$ cat config.mk
export PLATFORM = asap7
export DESIGN_NAME = snake_motion_ctrl
export DESIGN_NICKNAME = d
export VERILOG_FILES = /design/src/rtl/snake_pkg.sv /design/src/rtl/snake_edge_tick.sv /design/src/rtl/snake_motion_ctrl.sv
export SDC_FILE = /design/constraint.sdc
export NUM_CORES = 1
export LEC_CHECK = 0
export CAP_MARGIN = 40
export CORE_MARGIN = 1.2
export CORE_UTILIZATION = 40
export CORNER = BC
export CTS_CLUSTER_SIZE = 28
export DETAILED_ROUTE_END_ITERATION = 12
export DONT_BUFFER_PORTS = 1
export PLACE_DENSITY = 0.61
export SLEW_MARGIN = 10
export SYNTH_ARGS = -nofsm -noshare
export SYNTH_HDL_FRONTEND = slang
export SYNTH_SLANG_ARGS = --single-unit
$ cat constraint.sdc
# times in ps, capacitances in fF
create_clock -name clk -period 830 [get_ports clk]
set_clock_uncertainty 10 [all_clocks]
set_input_delay 83 -clock clk [delete_from_list [all_inputs] [get_ports clk]]
set_output_delay 83 -clock clk [all_outputs]
set_load 3 [all_outputs]
$ cat src/rtl/snake_pkg.sv
// Shared snake-game types: direction and FSM encodings, default playfield
// size (also used by the renderer and food generator), direction helper.
package snake_pkg;

    typedef enum logic [1:0] {
        DIR_UP    = 2'd0,
        DIR_DOWN  = 2'd1,
        DIR_LEFT  = 2'd2,
        DIR_RIGHT = 2'd3
    } dir_t;

    typedef enum logic [1:0] {
        ST_IDLE = 2'd0,
        ST_RUN  = 2'd1,
        ST_DEAD = 2'd2
    } state_t;

    localparam int SNAKE_GRID_W = 16;
    localparam int SNAKE_GRID_H = 12;

    // Opposite heading; a request for it would fold the snake onto its neck.
    function automatic dir_t reverse_dir(input dir_t d);
        case (d)
            DIR_UP:   return DIR_DOWN;
            DIR_DOWN: return DIR_UP;
            DIR_LEFT: return DIR_RIGHT;
            default:  return DIR_LEFT;
        endcase
    endfunction

endpackage

$ cat src/rtl/snake_edge_tick.sv
// Rising-edge detector for the divided game clock. step_clk is already in the
// clk domain, so one register is enough; tick is high for the single clk cycle
// in which step_clk is seen high after having been low.
module snake_edge_tick (
    input  logic clk,
    input  logic reset,
    input  logic step_clk,
    output logic tick
);

    logic step_clk_q_reg;

    // Remember the previous step_clk level.
    always_ff @(posedge clk or posedge reset) begin
        if (reset) begin
            step_clk_q_reg <= 1'b0;
        end else begin
            step_clk_q_reg <= step_clk;
        end
    end

    assign tick = step_clk & ~step_clk_q_reg;

endmodule

$ cat src/rtl/snake_motion_ctrl.sv
// Snake motion controller: turns each step_clk rising edge into one move of
// the snake, latches direction requests, applies growth and detects
// collisions. Segment 0 is the head; segments at index >= len are stale.
// Optional macro SNAKE_WRAP_EN: when defined the playfield edges wrap around
// and only self-collision ends the game.
module snake_motion_ctrl
    import snake_pkg::*;
#(
    parameter int GRID_W   = SNAKE_GRID_W,
    parameter int GRID_H   = SNAKE_GRID_H,
    parameter int MAX_LEN  = 16,
    parameter int INIT_LEN = 3,
    localparam int XW = $clog2(GRID_W),
    localparam int YW = $clog2(GRID_H),
    localparam int IW = $clog2(MAX_LEN),
    localparam int LW = $clog2(MAX_LEN + 1)
) (
    input  logic          clk,
    input  logic          reset,
    input  logic          step_clk,
    input  logic          start,
    input  logic          btn_up,
    input  logic          btn_down,
    input  logic          btn_left,
    input  logic          btn_right,
    input  logic          grow,
    input  logic [IW-1:0] rd_idx,
    output logic [XW-1:0] rd_x,
    output logic [YW-1:0] rd_y,
    output logic          rd_valid,
    output logic [XW-1:0] head_x,
    output logic [YW-1:0] head_y,
    output logic [LW-1:0] len,
    output logic          running,
    output logic          game_over,
    output logic          step_done
);

`ifdef SNAKE_WRAP_EN
    localparam bit WRAP_EN = 1'b1;
`else
    localparam bit WRAP_EN = 1'b0;
`endif

    localparam logic [XW-1:0] X_MAX = XW'(GRID_W - 1);
    localparam logic [YW-1:0] Y_MAX = YW'(GRID_H - 1);

    state_t state_reg, state_next;
    dir_t   dir_reg, next_dir_reg, btn_dir;
    logic   btn_any;

    logic [LW-1:0] len_reg;
    logic          grow_pend_reg;
    logic          step_done_reg;

    logic tick;
    logic do_init, move_try, move_ok;
    logic grow_eff, growing;
    logic at_edge, wall_hit, self_hit;

    logic [XW-1:0] nh_x;
    logic [YW-1:0] nh_y;

    logic [MAX_LEN-1:0][XW-1:0] seg_x;
    logic [MAX_LEN-1:0][YW-1:0] seg_y;
    logic [MAX_LEN-1:0]         seg_hit;

    snake_edge_tick u_edge_tick (
        .clk      (clk),
        .reset    (reset),
        .step_clk (step_clk),
        .tick     (tick)
    );

    // Growth requested for this move: a pending pulse or one arriving with the tick.
    assign grow_eff = grow_pend_reg | (grow & (state_reg == ST_RUN));
    assign growing  = grow_eff & (len_reg < LW'(MAX_LEN));

    // State register.
    always_ff @(posedge clk or posedge reset) begin
        if (reset) begin
            state_reg <= ST_IDLE;
        end else begin
            state_reg <= state_next;
        end
    end

    // Next state plus the init / move strobes.
    always_comb begin
        state_next = state_reg;
        do_init    = 1'b0;
        move_try   = 1'b0;
        case (state_reg)
            ST_IDLE, ST_DEAD: begin
                if (start) begin
                    do_init    = 1'b1;
                    state_next = ST_RUN;
                end
            end
            ST_RUN: begin
                if (tick) begin
                    move_try = 1'b1;
                    if (wall_hit || self_hit) begin
                        state_next = ST_DEAD;
                    end
                end
            end
            default: state_next = ST_IDLE;
        endcase
    end

    assign move_ok = move_try & ~wall_hit & ~self_hit;

    // Button priority: up > down > left > right.
    always_comb begin
        btn_any = btn_up | btn_down | btn_left | btn_right;
        btn_dir = DIR_RIGHT;
        if (btn_up) begin
            btn_dir = DIR_UP;
        end else if (btn_down) begin
            btn_dir = DIR_DOWN;
        end else if (btn_left) begin
            btn_dir = DIR_LEFT;
        end
    end

    // Direction latch: accept any non-reversing request, commit it on a move.
    always_ff @(posedge clk or posedge reset) begin
        if (reset) begin
            dir_reg      <= DIR_RIGHT;
            next_dir_reg <= DIR_RIGHT;
        end else if (do_init) begin
            dir_reg      <= DIR_RIGHT;
            next_dir_reg <= DIR_RIGHT;
        end else begin
            if (btn_any && (btn_dir != reverse_dir(dir_reg))) begin
                next_dir_reg <= btn_dir;
            end
            if (move_try) begin
                dir_reg <= next_dir_reg;
            end
        end
    end

    // Candidate head cell one step along next_dir, with the wrapped value at an edge.
    always_comb begin
        nh_x    = seg_x[0];
        nh_y    = seg_y[0];
        at_edge = 1'b0;
        case (next_dir_reg)
            DIR_UP: begin
                if (seg_y[0] == '0) begin
                    at_edge = 1'b1;
                    nh_y    = Y_MAX;
                end else begin
                    nh_y = seg_y[0] - 1'b1;
                end
            end
            DIR_DOWN: begin
                if (seg_y[0] == Y_MAX) begin
                    at_edge = 1'b1;
                    nh_y    = '0;
                end else begin
                    nh_y = seg_y[0] + 1'b1;
                end
            end
            DIR_LEFT: begin
                if (seg_x[0] == '0) begin
                    at_edge = 1'b1;
                    nh_x    = X_MAX;
                end else begin
                    nh_x = seg_x[0] - 1'b1;
                end
            end
            default: begin
                if (seg_x[0] == X_MAX) begin
                    at_edge = 1'b1;
                    nh_x    = '0;
                end else begin
                    nh_x = seg_x[0] + 1'b1;
                end
            end
        endcase
    end

    assign wall_hit = at_edge & ~WRAP_EN;
    assign self_hit = |seg_hit;

    // One register pair per segment; each takes its neighbour's cell on a move.
    for (genvar gi = 0; gi < MAX_LEN; gi++) begin : g_seg
        localparam bit              INIT_EN = (gi < INIT_LEN);
        localparam logic [XW-1:0]   INIT_X  = XW'(GRID_W / 2 - gi);
        localparam logic [YW-1:0]   INIT_Y  = YW'(GRID_H / 2);

        logic [XW-1:0] x_reg, src_x;
        logic [YW-1:0] y_reg, src_y;

        if (gi == 0) begin : g_head
            assign src_x = nh_x;
            assign src_y = nh_y;
        end else begin : g_body
            assign src_x = seg_x[gi-1];
            assign src_y = seg_y[gi-1];
        end

        // Load the start line on init, shift toward the tail on a clean move.
        always_ff @(posedge clk or posedge reset) begin
            if (reset) begin
                x_reg <= '0;
                y_reg <= '0;
            end else if (do_init) begin
                if (INIT_EN) begin
                    x_reg <= INIT_X;
                    y_reg <= INIT_Y;
                end
            end else if (move_ok) begin
                x_reg <= src_x;
                y_reg <= src_y;
            end
        end

        assign seg_x[gi] = x_reg;
        assign seg_y[gi] = y_reg;

        // The tail only blocks the head when it stays put because the snake grows.
        assign seg_hit[gi] = (gi != 0) && (x_reg == nh_x) && (y_reg == nh_y) &&
                             ((gi + 2 <= int'(len_reg)) ||
                              ((gi + 1 == int'(len_reg)) && growing));
    end

    // Length, pending growth and the move-complete pulse.
    always_ff @(posedge clk or posedge reset) begin
        if (reset) begin
            len_reg       <= '0;
            grow_pend_reg <= 1'b0;
            step_done_reg <= 1'b0;
        end else begin
            step_done_reg <= move_ok;
            if (do_init) begin
                len_reg       <= LW'(INIT_LEN);
                grow_pend_reg <= 1'b0;
            end else if (move_try) begin
                grow_pend_reg <= 1'b0;
                if (move_ok && growing) begin
                    len_reg <= len_reg + 1'b1;
                end
            end else if (grow && (state_reg == ST_RUN)) begin
                grow_pend_reg <= 1'b1;
            end
        end
    end

    assign rd_x      = seg_x[rd_idx];
    assign rd_y      = seg_y[rd_idx];
    assign rd_valid  = LW'(rd_idx) < len_reg;
    assign head_x    = seg_x[0];
    assign head_y    = seg_y[0];
    assign len       = len_reg;
    assign running   = (state_reg == ST_RUN);
    assign game_over = (state_reg == ST_DEAD);
    assign step_done = step_done_reg;

endmodule
==> results of run 1 <==
[layer usage]
layer | vias to the layer above | track usage (%)
M5 | 0 | 1.40
M7 | - | 0
M2 | 6209 | 21.7
M3 | 586 | 17.6
M6 | 0 | 0
M4 | 54 | 2.81
M1 | 3705 | -
[metrics by stage]
| step | instances | util (%) | power [mW] |
|---|---|---|---|
| 5_1_grt | 1321 | 43.0 | 2.10 |
| 3_3_place_gp | 1285 | 41.5 | 1.77 |
| 4_1_cts | 1321 | 43.0 | 2.03 |
| 6_report | 1321 | 43.0 | 2.03 |
| 3_5_place_dp | 1288 | 41.7 | 1.78 |
| 2_1_floorplan | 1228 | - | 1.70 |
[path summary, 6_finish.rpt]
| kind | end | cells past startpoint | start | slack [ps] |
|---|---|---|---|---|
| worst max-delay path | g_seg[14].x_reg[0] | 13 | next_dir_reg[1] | 228 |
| worst min-delay path | step_done | 1 | reset | 4 |
| worst max register to register | g_seg[14].x_reg[0] | 13 | next_dir_reg[1] | 228 |
| worst min register to register | g_seg[2].x_reg[1] | 1 | g_seg[1].x_reg[1] | 30 |
| max in group asynchronous | dir_reg[1] | 2 | reset | 664 |
| min in group clk | u_edge_tick.step_clk_q_reg | 1 | step_clk | 6 |
[cell type report]
| type | instances | area [µm²] |
|---|---|---|
| Clock inverter | 11 | 1.02 |
| Timing Repair Buffer | 6 | 1.33 |
| Sequential cell | 142 | 53.8 |
| Tap cell | 142 | 4.14 |
| Clock buffer | 21 | 3.82 |
| Multi-Input combinational cell | 773 | 85.4 |
| Fill cell | 1877 | 211 |
| Inverter | 84 | 3.78 |
| Tie cell | 142 | 6.21 |
[cells by family after synthesis]
group	after synthesis	share of synthesized area, %
DFF	142	35.7
adders and majority gates	3	0.261
AOI/OAI and AO/OA	294	21.5
other	1	0.0290
xor gates and xnor gates	125	13.3
and+or+nand+nor	351	21.5
buffers and inverters	171	7.53
[critical path, cell delays in order, from the launching register on]
cell         delay, ps
DFFASRHQNx1        105
NAND2x1             42
OA31x2              28
AND4x1              72
XOR2x2              36
OR5x1               32
OA33x2              29
AND5x1              58
NAND2x2             33
INVx4               22
BUFx16f             31
BUFx16f             22
NAND2x1             15
OA21x2              17
[synthesized netlist by cell type, types with 17 or more instances]
library cell | number | area [µm²]
NAND2x1 | 160 | 14.0
DFFASRHQNx1 | 142 | 53.8
OA21x2 | 110 | 11.2
INVx1 | 81 | 3.54
XNOR2x2 | 80 | 12.8
OA211x2 | 61 | 7.12
OR3x1 | 60 | 5.25
BUFx2 | 51 | 3.72
AND3x1 | 46 | 4.02
XOR2x2 | 41 | 6.58
AO21x1 | 40 | 3.50
AOI21x1 | 34 | 3.97
OAI21x1 | 21 | 2.45
BUFx3 | 17 | 1.49
[power groups by stage]
stage | logic [mW] | registers [mW] | clock network (mW)
floorplan | 1.16 | 0.545 | 0
global placement | 1.16 | 0.613 | 0
detailed placement | 1.17 | 0.613 | 0
CTS | 1.17 | 0.608 | 0.253
global route | 1.22 | 0.619 | 0.262
finish | 1.17 | 0.610 | 0.251
==> impl_metrics.py, run 1 <==
metrics = {
    "status": {
        "status": "finished, final reports clean",
    },
    "floorplan": {
        "die_area_um2": 475,
        "coreArea_um2": 371,
        "io_pins": 38,
        "num_rows": 71,
        "die_h_um": 21.8,
        "start_util_pct": 40.6,
        "die_w_um": 21.8,
    },
    "sta": {
        "rsz0062_at_grt": "false",
        "tns_ps": 0,
        "timing.hold.ws_ps": 4.05,
        "final_max_slew_viol_count": 0,
        "fin_crit_sh_pct": 72.5,
        "worst_slack_ps": 228,
        "hold_viol": 0,
        "slew_headroom_pct": 36.5,
        "tightest_slew_ps": 203,
        "fmax_mhz": 1660,
        "fin_crit_ps": 602,
        "setup_viol": 0,
    },
    "clock_tree": {
        "cts_made_buffers": 17,
        "clk_pin_slew_ps": 13,
        "cts.htree.levels": 4,
        "cts_resized": 0,
        "cts_max_path_buffers": 2,
        "ctsHoldBuffers": 1,
        "postCtsSetupBuffers": 0,
        "clock_latency_ps": 66,
        "cts_tree": "done",
        "cts_sinks": 142,
        "clockRootBuffer": "BUFx4",
    },
    "placed_design": {
        "numPortBuffers": 0,
        "dp_slack_ps": 233,
        "placed_cell_area_um2": 155,
        "gp_congestion": 0.584,
        "dp_hpwl_um": 2420,
    },
    "route": {
        "first_pass_iters": 4,
        "vias": 10600,
        "wl_um": 3550,
        "m2Wirelength_um": 1400,
        "top_layer_used": "M5",
        "wl_m3_um": 1770,
        "wl_per_cell_um": 2.69,
        "drtIter0Drc": 196,
        "drc": 0,
        "routed_via_density": 7.99,
        "ant_nets": 0,
        "wl_m4_um": 336,
    },
    "logic_synthesis": {
        "synth_ff_type": "DFFASRHQNx1",
        "synth_area_um2": 151,
        "synthArstFlopShare_pct": 100,
        "syn_avg_cell_area_um2": 0.139,
        "syn_inst": 1087,
        "ys_seq_area_share_pct": 35.7,
        "yosysUniqueCellTypes": 42,
        "ys_warn_count": 1,
        "ys_ff_latch": 142,
    },
    "power": {
        "power.density_mw_per_mm2": 12800,
        "power_switching_uw": 801,
        "clock_power_share_pct": 12.4,
        "pwr-share-seq_pct": 30.0,
        "sw_frac_of_total_pct": 39.4,
        "combPwrFrac_pct": 57.7,
        "p_leak_nw": 95.8,
        "intPower_mw": 1.23,
        "irDropWorstVdd_mv": 2.53,
    },
    "layout": {
        "layout-drive-gt1-share_pct": 32.1,
        "layout_common_cells": "NAND2x1 (160), DFFASRHQNx1 (142), TIEHIx1 (142)",
        "nets": 1179,
        "mostFrequentLayoutCell": "NAND2x1",
        "antenna_cells": 0,
        "final_area_um2": 160,
        "syn_to_final_growth_pct": 5.91,
    },
    "min_path": {
        "hold_path.class": "in2async",
    },
    "global_route": {
        "grt_usage_pct": 8.93,
        "grt_max_degree": 115,
        "overflow": 0,
        "grt_pass1_vias": 8664,
        "grt_pass1_wl_um": 5250,
    },
    "flow_run": {
        "maxCapViolations": 0,
    },
    "critical_path": {
        "path_class": "reg2reg",
        "crit_path_end_kind": "flip-flop",
        "worstPathArrival_ps": 642,
        "crit_fanout": 41,
        "start_kind": "flip-flop",
        "required_ps": 870,
    },
}
(Power assumes the default switching activity.)
==> inputs of run 2 (changes only) <==
Clock period 830 ps to 580 ps, I/O delays scaled along.
==> impl_metrics.py, run 2 (same netlist as run 1, synthesis figures left out) <==
metrics = {
    "status": {
        "status": "finished, final reports clean",
    },
    "critical_path": {
        "start_kind": "flip-flop",
        "required_ps": 617,
        "r2r_end": "len[0]",
        "r2r-start": "next_dir_reg[0]",
        "reg2reg_slack_ps": 30,
        "rr_worst_depth": 12,
        "path_class": "reg2reg",
        "crit_path_end_kind": "flip-flop",
        "worstPathArrival_ps": 587,
        "crit_fanout": 75,
    },
    "global_route": {
        "grt_pass1_wl_um": 5400,
        "grt_pass1_vias": 8806,
        "grt_usage_pct": 9.14,
        "overflow": 0,
        "grt_max_degree": 115,
    },
    "floorplan": {
        "start_util_pct": 40.6,
        "die_area_um2": 475,
        "coreArea_um2": 371,
        "die_w_um": 21.8,
        "num_rows": 71,
        "io_pins": 38,
        "die_h_um": 21.8,
    },
    "sta": {
        "tightest_slew_ps": 189,
        "timing.hold.ws_ps": 7.03,
        "setup_viol": 0,
        "tns_ps": 0,
        "rsz0062_at_grt": "false",
        "hold_viol": 0,
        "fin_crit_sh_pct": 94.8,
        "fin_crit_ps": 550,
        "fmax_mhz": 1820,
        "final_max_slew_viol_count": 0,
        "slew_headroom_pct": 41.1,
    },
    "placed_design": {
        "dp_hpwl_um": 2480,
        "placed_cells": 1296,
        "numPortBuffers": 0,
        "gp_congestion": 0.578,
    },
    "min_path": {
        "min_from": "step_clk",
        "min_to": "u_edge_tick.step_clk_q_reg",
        "hold_depth": 3,
        "hold_path.class": "in2reg",
    },
    "flow_run": {
        "maxCapViolations": 0,
    },
    "layout": {
        "layout_common_cells": "NAND2x1 (160), DFFASRHQNx1 (142), TIEHIx1 (142)",
        "antenna_cells": 0,
        "syn_to_final_growth_pct": 7.30,
        "nets": 1195,
        "final_cell_count_no_fill": 1336,
        "layout-drive-gt1-share_pct": 33.0,
        "mostFrequentLayoutCell": "NAND2x1",
    },
    "clock_tree": {
        "clk_pin_slew_ps": 13,
        "clock_latency_ps": 65,
        "cts_sinks": 142,
        "cts.htree.levels": 4,
        "cts_max_path_buffers": 2,
        "cts_resized": 0,
        "cts_tree": "done",
        "clockRootBuffer": "BUFx4",
        "cts_made_buffers": 17,
    },
    "route": {
        "vias": 10500,
        "wl_per_cell_um": 2.69,
        "ant_nets": 0,
        "drtIter0Drc": 304,
        "first_pass_iters": 4,
        "wl_um": 3600,
        "drc": 0,
        "routed_via_density": 7.88,
    },
    "power": {
        "p_leak_nw": 97.7,
        "irDropWorstVdd_mv": 3.98,
        "power.density_mw_per_mm2": 18300,
    },
}
[run 2: worst max-delay path by stage]
stage / startpoint / to / depth (start not counted)
final: next_dir_reg[0] / len[0] / 12
after floorplan: reset / dir_reg[0] / 1
after global placement: next_dir_reg[0] / len[0] / 11
after global routing: next_dir_reg[0] / len[0] / 12
after detailed placement: next_dir_reg[0] / len[0] / 12
after CTS: next_dir_reg[0] / len[0] / 12
[run 2: stage by stage]
stage	util [%]	setup slack, ps	power, mW	area, µm²
2_1_floorplan	-	139	2.44	157
3_3_place_gp	41.7	65.0	2.55	154
3_5_place_dp	41.9	63.0	2.55	155
4_1_cts	43.6	57.2	2.96	162
5_1_grt	43.6	13.7	3.05	162
6_report	43.6	30.3	2.96	162
[run 2: critical path, stage by stage (launching register included)]
cell,delay (ps)
DFFASRHQNx1,83
INVx1,33
OR4x1,16
AND4x1,73
XOR2x2,44
OR5x1,16
OA21x2,18
AND5x2,49
NAND2x2,17
BUFx6f,28
BUFx16f,31
OA211x2,48
AOI21x1,10
[run 2: power by group]
part,total (mW),switching [mW],internal (mW)
Sequential,0.844,0.237,0.607
Combinational,1.71,0.748,0.964
Clock,0.404,0.158,0.246
[run 2: timing repair]
| item | 4_1_cts | 5_1_grt |
|---|---|---|
| hold buffers | 9 | 0 |
| endpoints found under the hold margin | 51 | 0 |
| endpoints found under the setup margin | 0 | 0 |
| setup buffers | 0 | 0 |
[run 2: layer usage]
layer  GRT usage [%]  wire length [µm]  vias to the layer above
M6                 0                 0                        0
M7                 0                 0                        -
M3              18.0              1780                      593
M5              1.63                59                        0
M1                 -                 -                     3738
M2              22.5              1430                     6141
M4              2.48               329                       60
[run 2: area by class of cell]
class | count | area, µm²
fillers | 1849 | 209
multi-input cells | 773 | 85.4
flip-flops and latches | 142 | 53.8
tie cells | 142 | 6.21
clock buffers | 25 | 5.00
well taps | 142 | 4.14
inverters | 84 | 3.78
repair buffers | 22 | 2.73
clock inverters | 6 | 0.525
==> inputs of run 3 (changes only) <==
==> constraint.sdc (replaced) <==
# times in ps, capacitances in fF
create_clock -name clk -period 580 [get_ports clk]
set_clock_uncertainty 10 [all_clocks]
set_input_delay 29 -clock clk [delete_from_list [all_inputs] [get_ports clk]]
set_output_delay 29 -clock clk [all_outputs]
set_load 3 [all_outputs]
==> impl_metrics.py, run 3 (same netlist as run 1, synthesis figures left out) <==
metrics = {
    "placed_design": {
        "placed_cell_area_um2": 155,
        "numPortBuffers": 0,
        "gp_congestion": 0.578,
        "placed_cells": 1296,
        "dp_hpwl_um": 2480,
    },
    "route": {
        "drc": 0,
        "wl_per_cell_um": 2.67,
        "drtIter0Drc": 307,
        "vias": 10600,
        "wl_um": 3610,
        "routed_via_density": 7.84,
        "ant_nets": 0,
        "m2Wirelength_um": 1440,
        "wl_m3_um": 1790,
        "first_pass_iters": 4,
        "wl_m4_um": 323,
    },
    "sta": {
        "timing.hold.ws_ps": 4.06,
        "fin_crit_ps": 545,
        "rsz0062_at_grt": "false",
        "fmax_mhz": 1830,
        "tightest_slew_ps": 183,
        "fin_crit_sh_pct": 94.0,
        "hold_viol": 0,
        "final_max_slew_viol_count": 0,
        "tns_ps": 0,
        "slew_headroom_pct": 42.9,
        "setup_viol": 0,
    },
    "layout": {
        "nets": 1212,
        "antenna_cells": 0,
        "syn_to_final_growth_pct": 8.12,
        "final_cell_count_no_fill": 1353,
        "layout-drive-gt1-share_pct": 33.9,
        "fill_cells": 1854,
        "layout_common_cells": "NAND2x1 (160), DFFASRHQNx1 (142), TIEHIx1 (142)",
        "final_core_util_pct": 43.9,
        "final_area_um2": 163,
        "mostFrequentLayoutCell": "NAND2x1",
    },
    "critical_path": {
        "crit_path_start": "next_dir_reg[0]",
        "worstPathArrival_ps": 583,
        "r2r_end": "len[0]",
        "cp_top_family": "simple AND/OR/NAND/NOR gates",
        "r2r-start": "next_dir_reg[0]",
        "crit_path_end_kind": "flip-flop",
        "worstSetupEndpoint": "len[0]",
        "crit_cells": 12,
        "cp_slowest_cell": "DFFASRHQNx1",
        "rr_worst_depth": 12,
        "path_class": "reg2reg",
        "start_kind": "flip-flop",
        "required_ps": 618,
        "critPathBufInv": 3,
        "crit_fanout": 75,
        "reg2reg_slack_ps": 35,
        "critical-path-max-stage-delay_ps": 82,
        "crit_chain": "INVx1 -> OR4x1 -> AND4x1 -> XOR2x2 -> OR5x1 -> OA21x2 -> AND5x2 -> NAND2x2 -> BUFx6f -> BUFx16f -> OA211x2 -> AOI21x1",
    },
    "clock_tree": {
        "postCtsSetupBuffers": 0,
        "cts_made_buffers": 17,
        "cts_tree": "done",
        "cts_max_path_buffers": 2,
        "clock_latency_ps": 66,
        "cts.htree.levels": 4,
        "cts_sinks": 142,
        "cts_resized": 0,
        "clockRootBuffer": "BUFx4",
        "ctsHoldBuffers": 26,
        "clk_pin_slew_ps": 13,
    },
    "power": {
        "p_leak_nw": 98.5,
        "power.density_mw_per_mm2": 18200,
        "irDropWorstVdd_mv": 3.99,
    },
    "flow_run": {
        "maxCapViolations": 0,
    },
    "floorplan": {
        "coreArea_um2": 371,
        "die_h_um": 21.8,
        "io_pins": 38,
        "num_rows": 71,
        "die_w_um": 21.8,
        "die_area_um2": 475,
        "start_util_pct": 40.6,
    },
    "global_route": {
        "grt_pass1_wl_um": 5430,
        "grt_usage_pct": 9.17,
        "grt_pass1_vias": 8898,
        "overflow": 0,
        "grt_max_degree": 115,
    },
    "min_path": {
        "hold_path.class": "in2async",
    },
    "status": {
        "status": "finished, final reports clean",
    },
}
run 3: tightest hold or removal path, cell delays in order:
cell	delay, ps
BUFx2	10
BUFx2	13
INVx3	4
BUFx2	13
BUFx16f	14
BUFx6f	18
run 3: worst min-delay path by stage:
stage,from,to,depth (start not counted)
floorplan,step_clk,u_edge_tick.step_clk_q_reg,0
detailed placement,step_clk,u_edge_tick.step_clk_q_reg,0
finish,reset,g_seg[2].x_reg[3],6
global placement,step_clk,u_edge_tick.step_clk_q_reg,0
CTS,reset,g_seg[4].x_reg[3],6
global route,reset,g_seg[4].x_reg[3],6
run 3: cell type report:
cell class	count	area [µm²]	area share [%]
Clock inverter	6	0.525	0.322
Multi-Input combinational cell	773	85.4	52.4
Clock buffer	25	5.00	3.07
Tie cell	142	6.21	3.81
Sequential cell	142	53.8	33.1
Inverter	84	3.78	2.32
Tap cell	142	4.14	2.54
Timing Repair Buffer	39	3.97	2.44
run 3: metal layers:
layer	global-route usage, %	share of wire (%)	up-vias
M6	0	0	0
M1	-	-	3772
M3	18.1	50	553
M7	0	0	-
M2	22.6	40	6227
M5	1.63	1.6	0
M4	2.42	8.9	58
run 3: power by group:
group	switching [mW]	total (mW)	internal [mW]
combinational	0.751	1.72	0.969
sequential	0.237	0.845	0.607
clock	0.158	0.404	0.246
run 3: metrics by stage:
stage / power [mW] / setup slack (ps)
2_1_floorplan: 2.44 / 168
3_3_place_gp: 2.55 / 65.0
3_5_place_dp: 2.55 / 63.0
4_1_cts: 2.97 / 57.2
5_1_grt: 3.06 / 13.7
6_report: 2.97 / 34.8
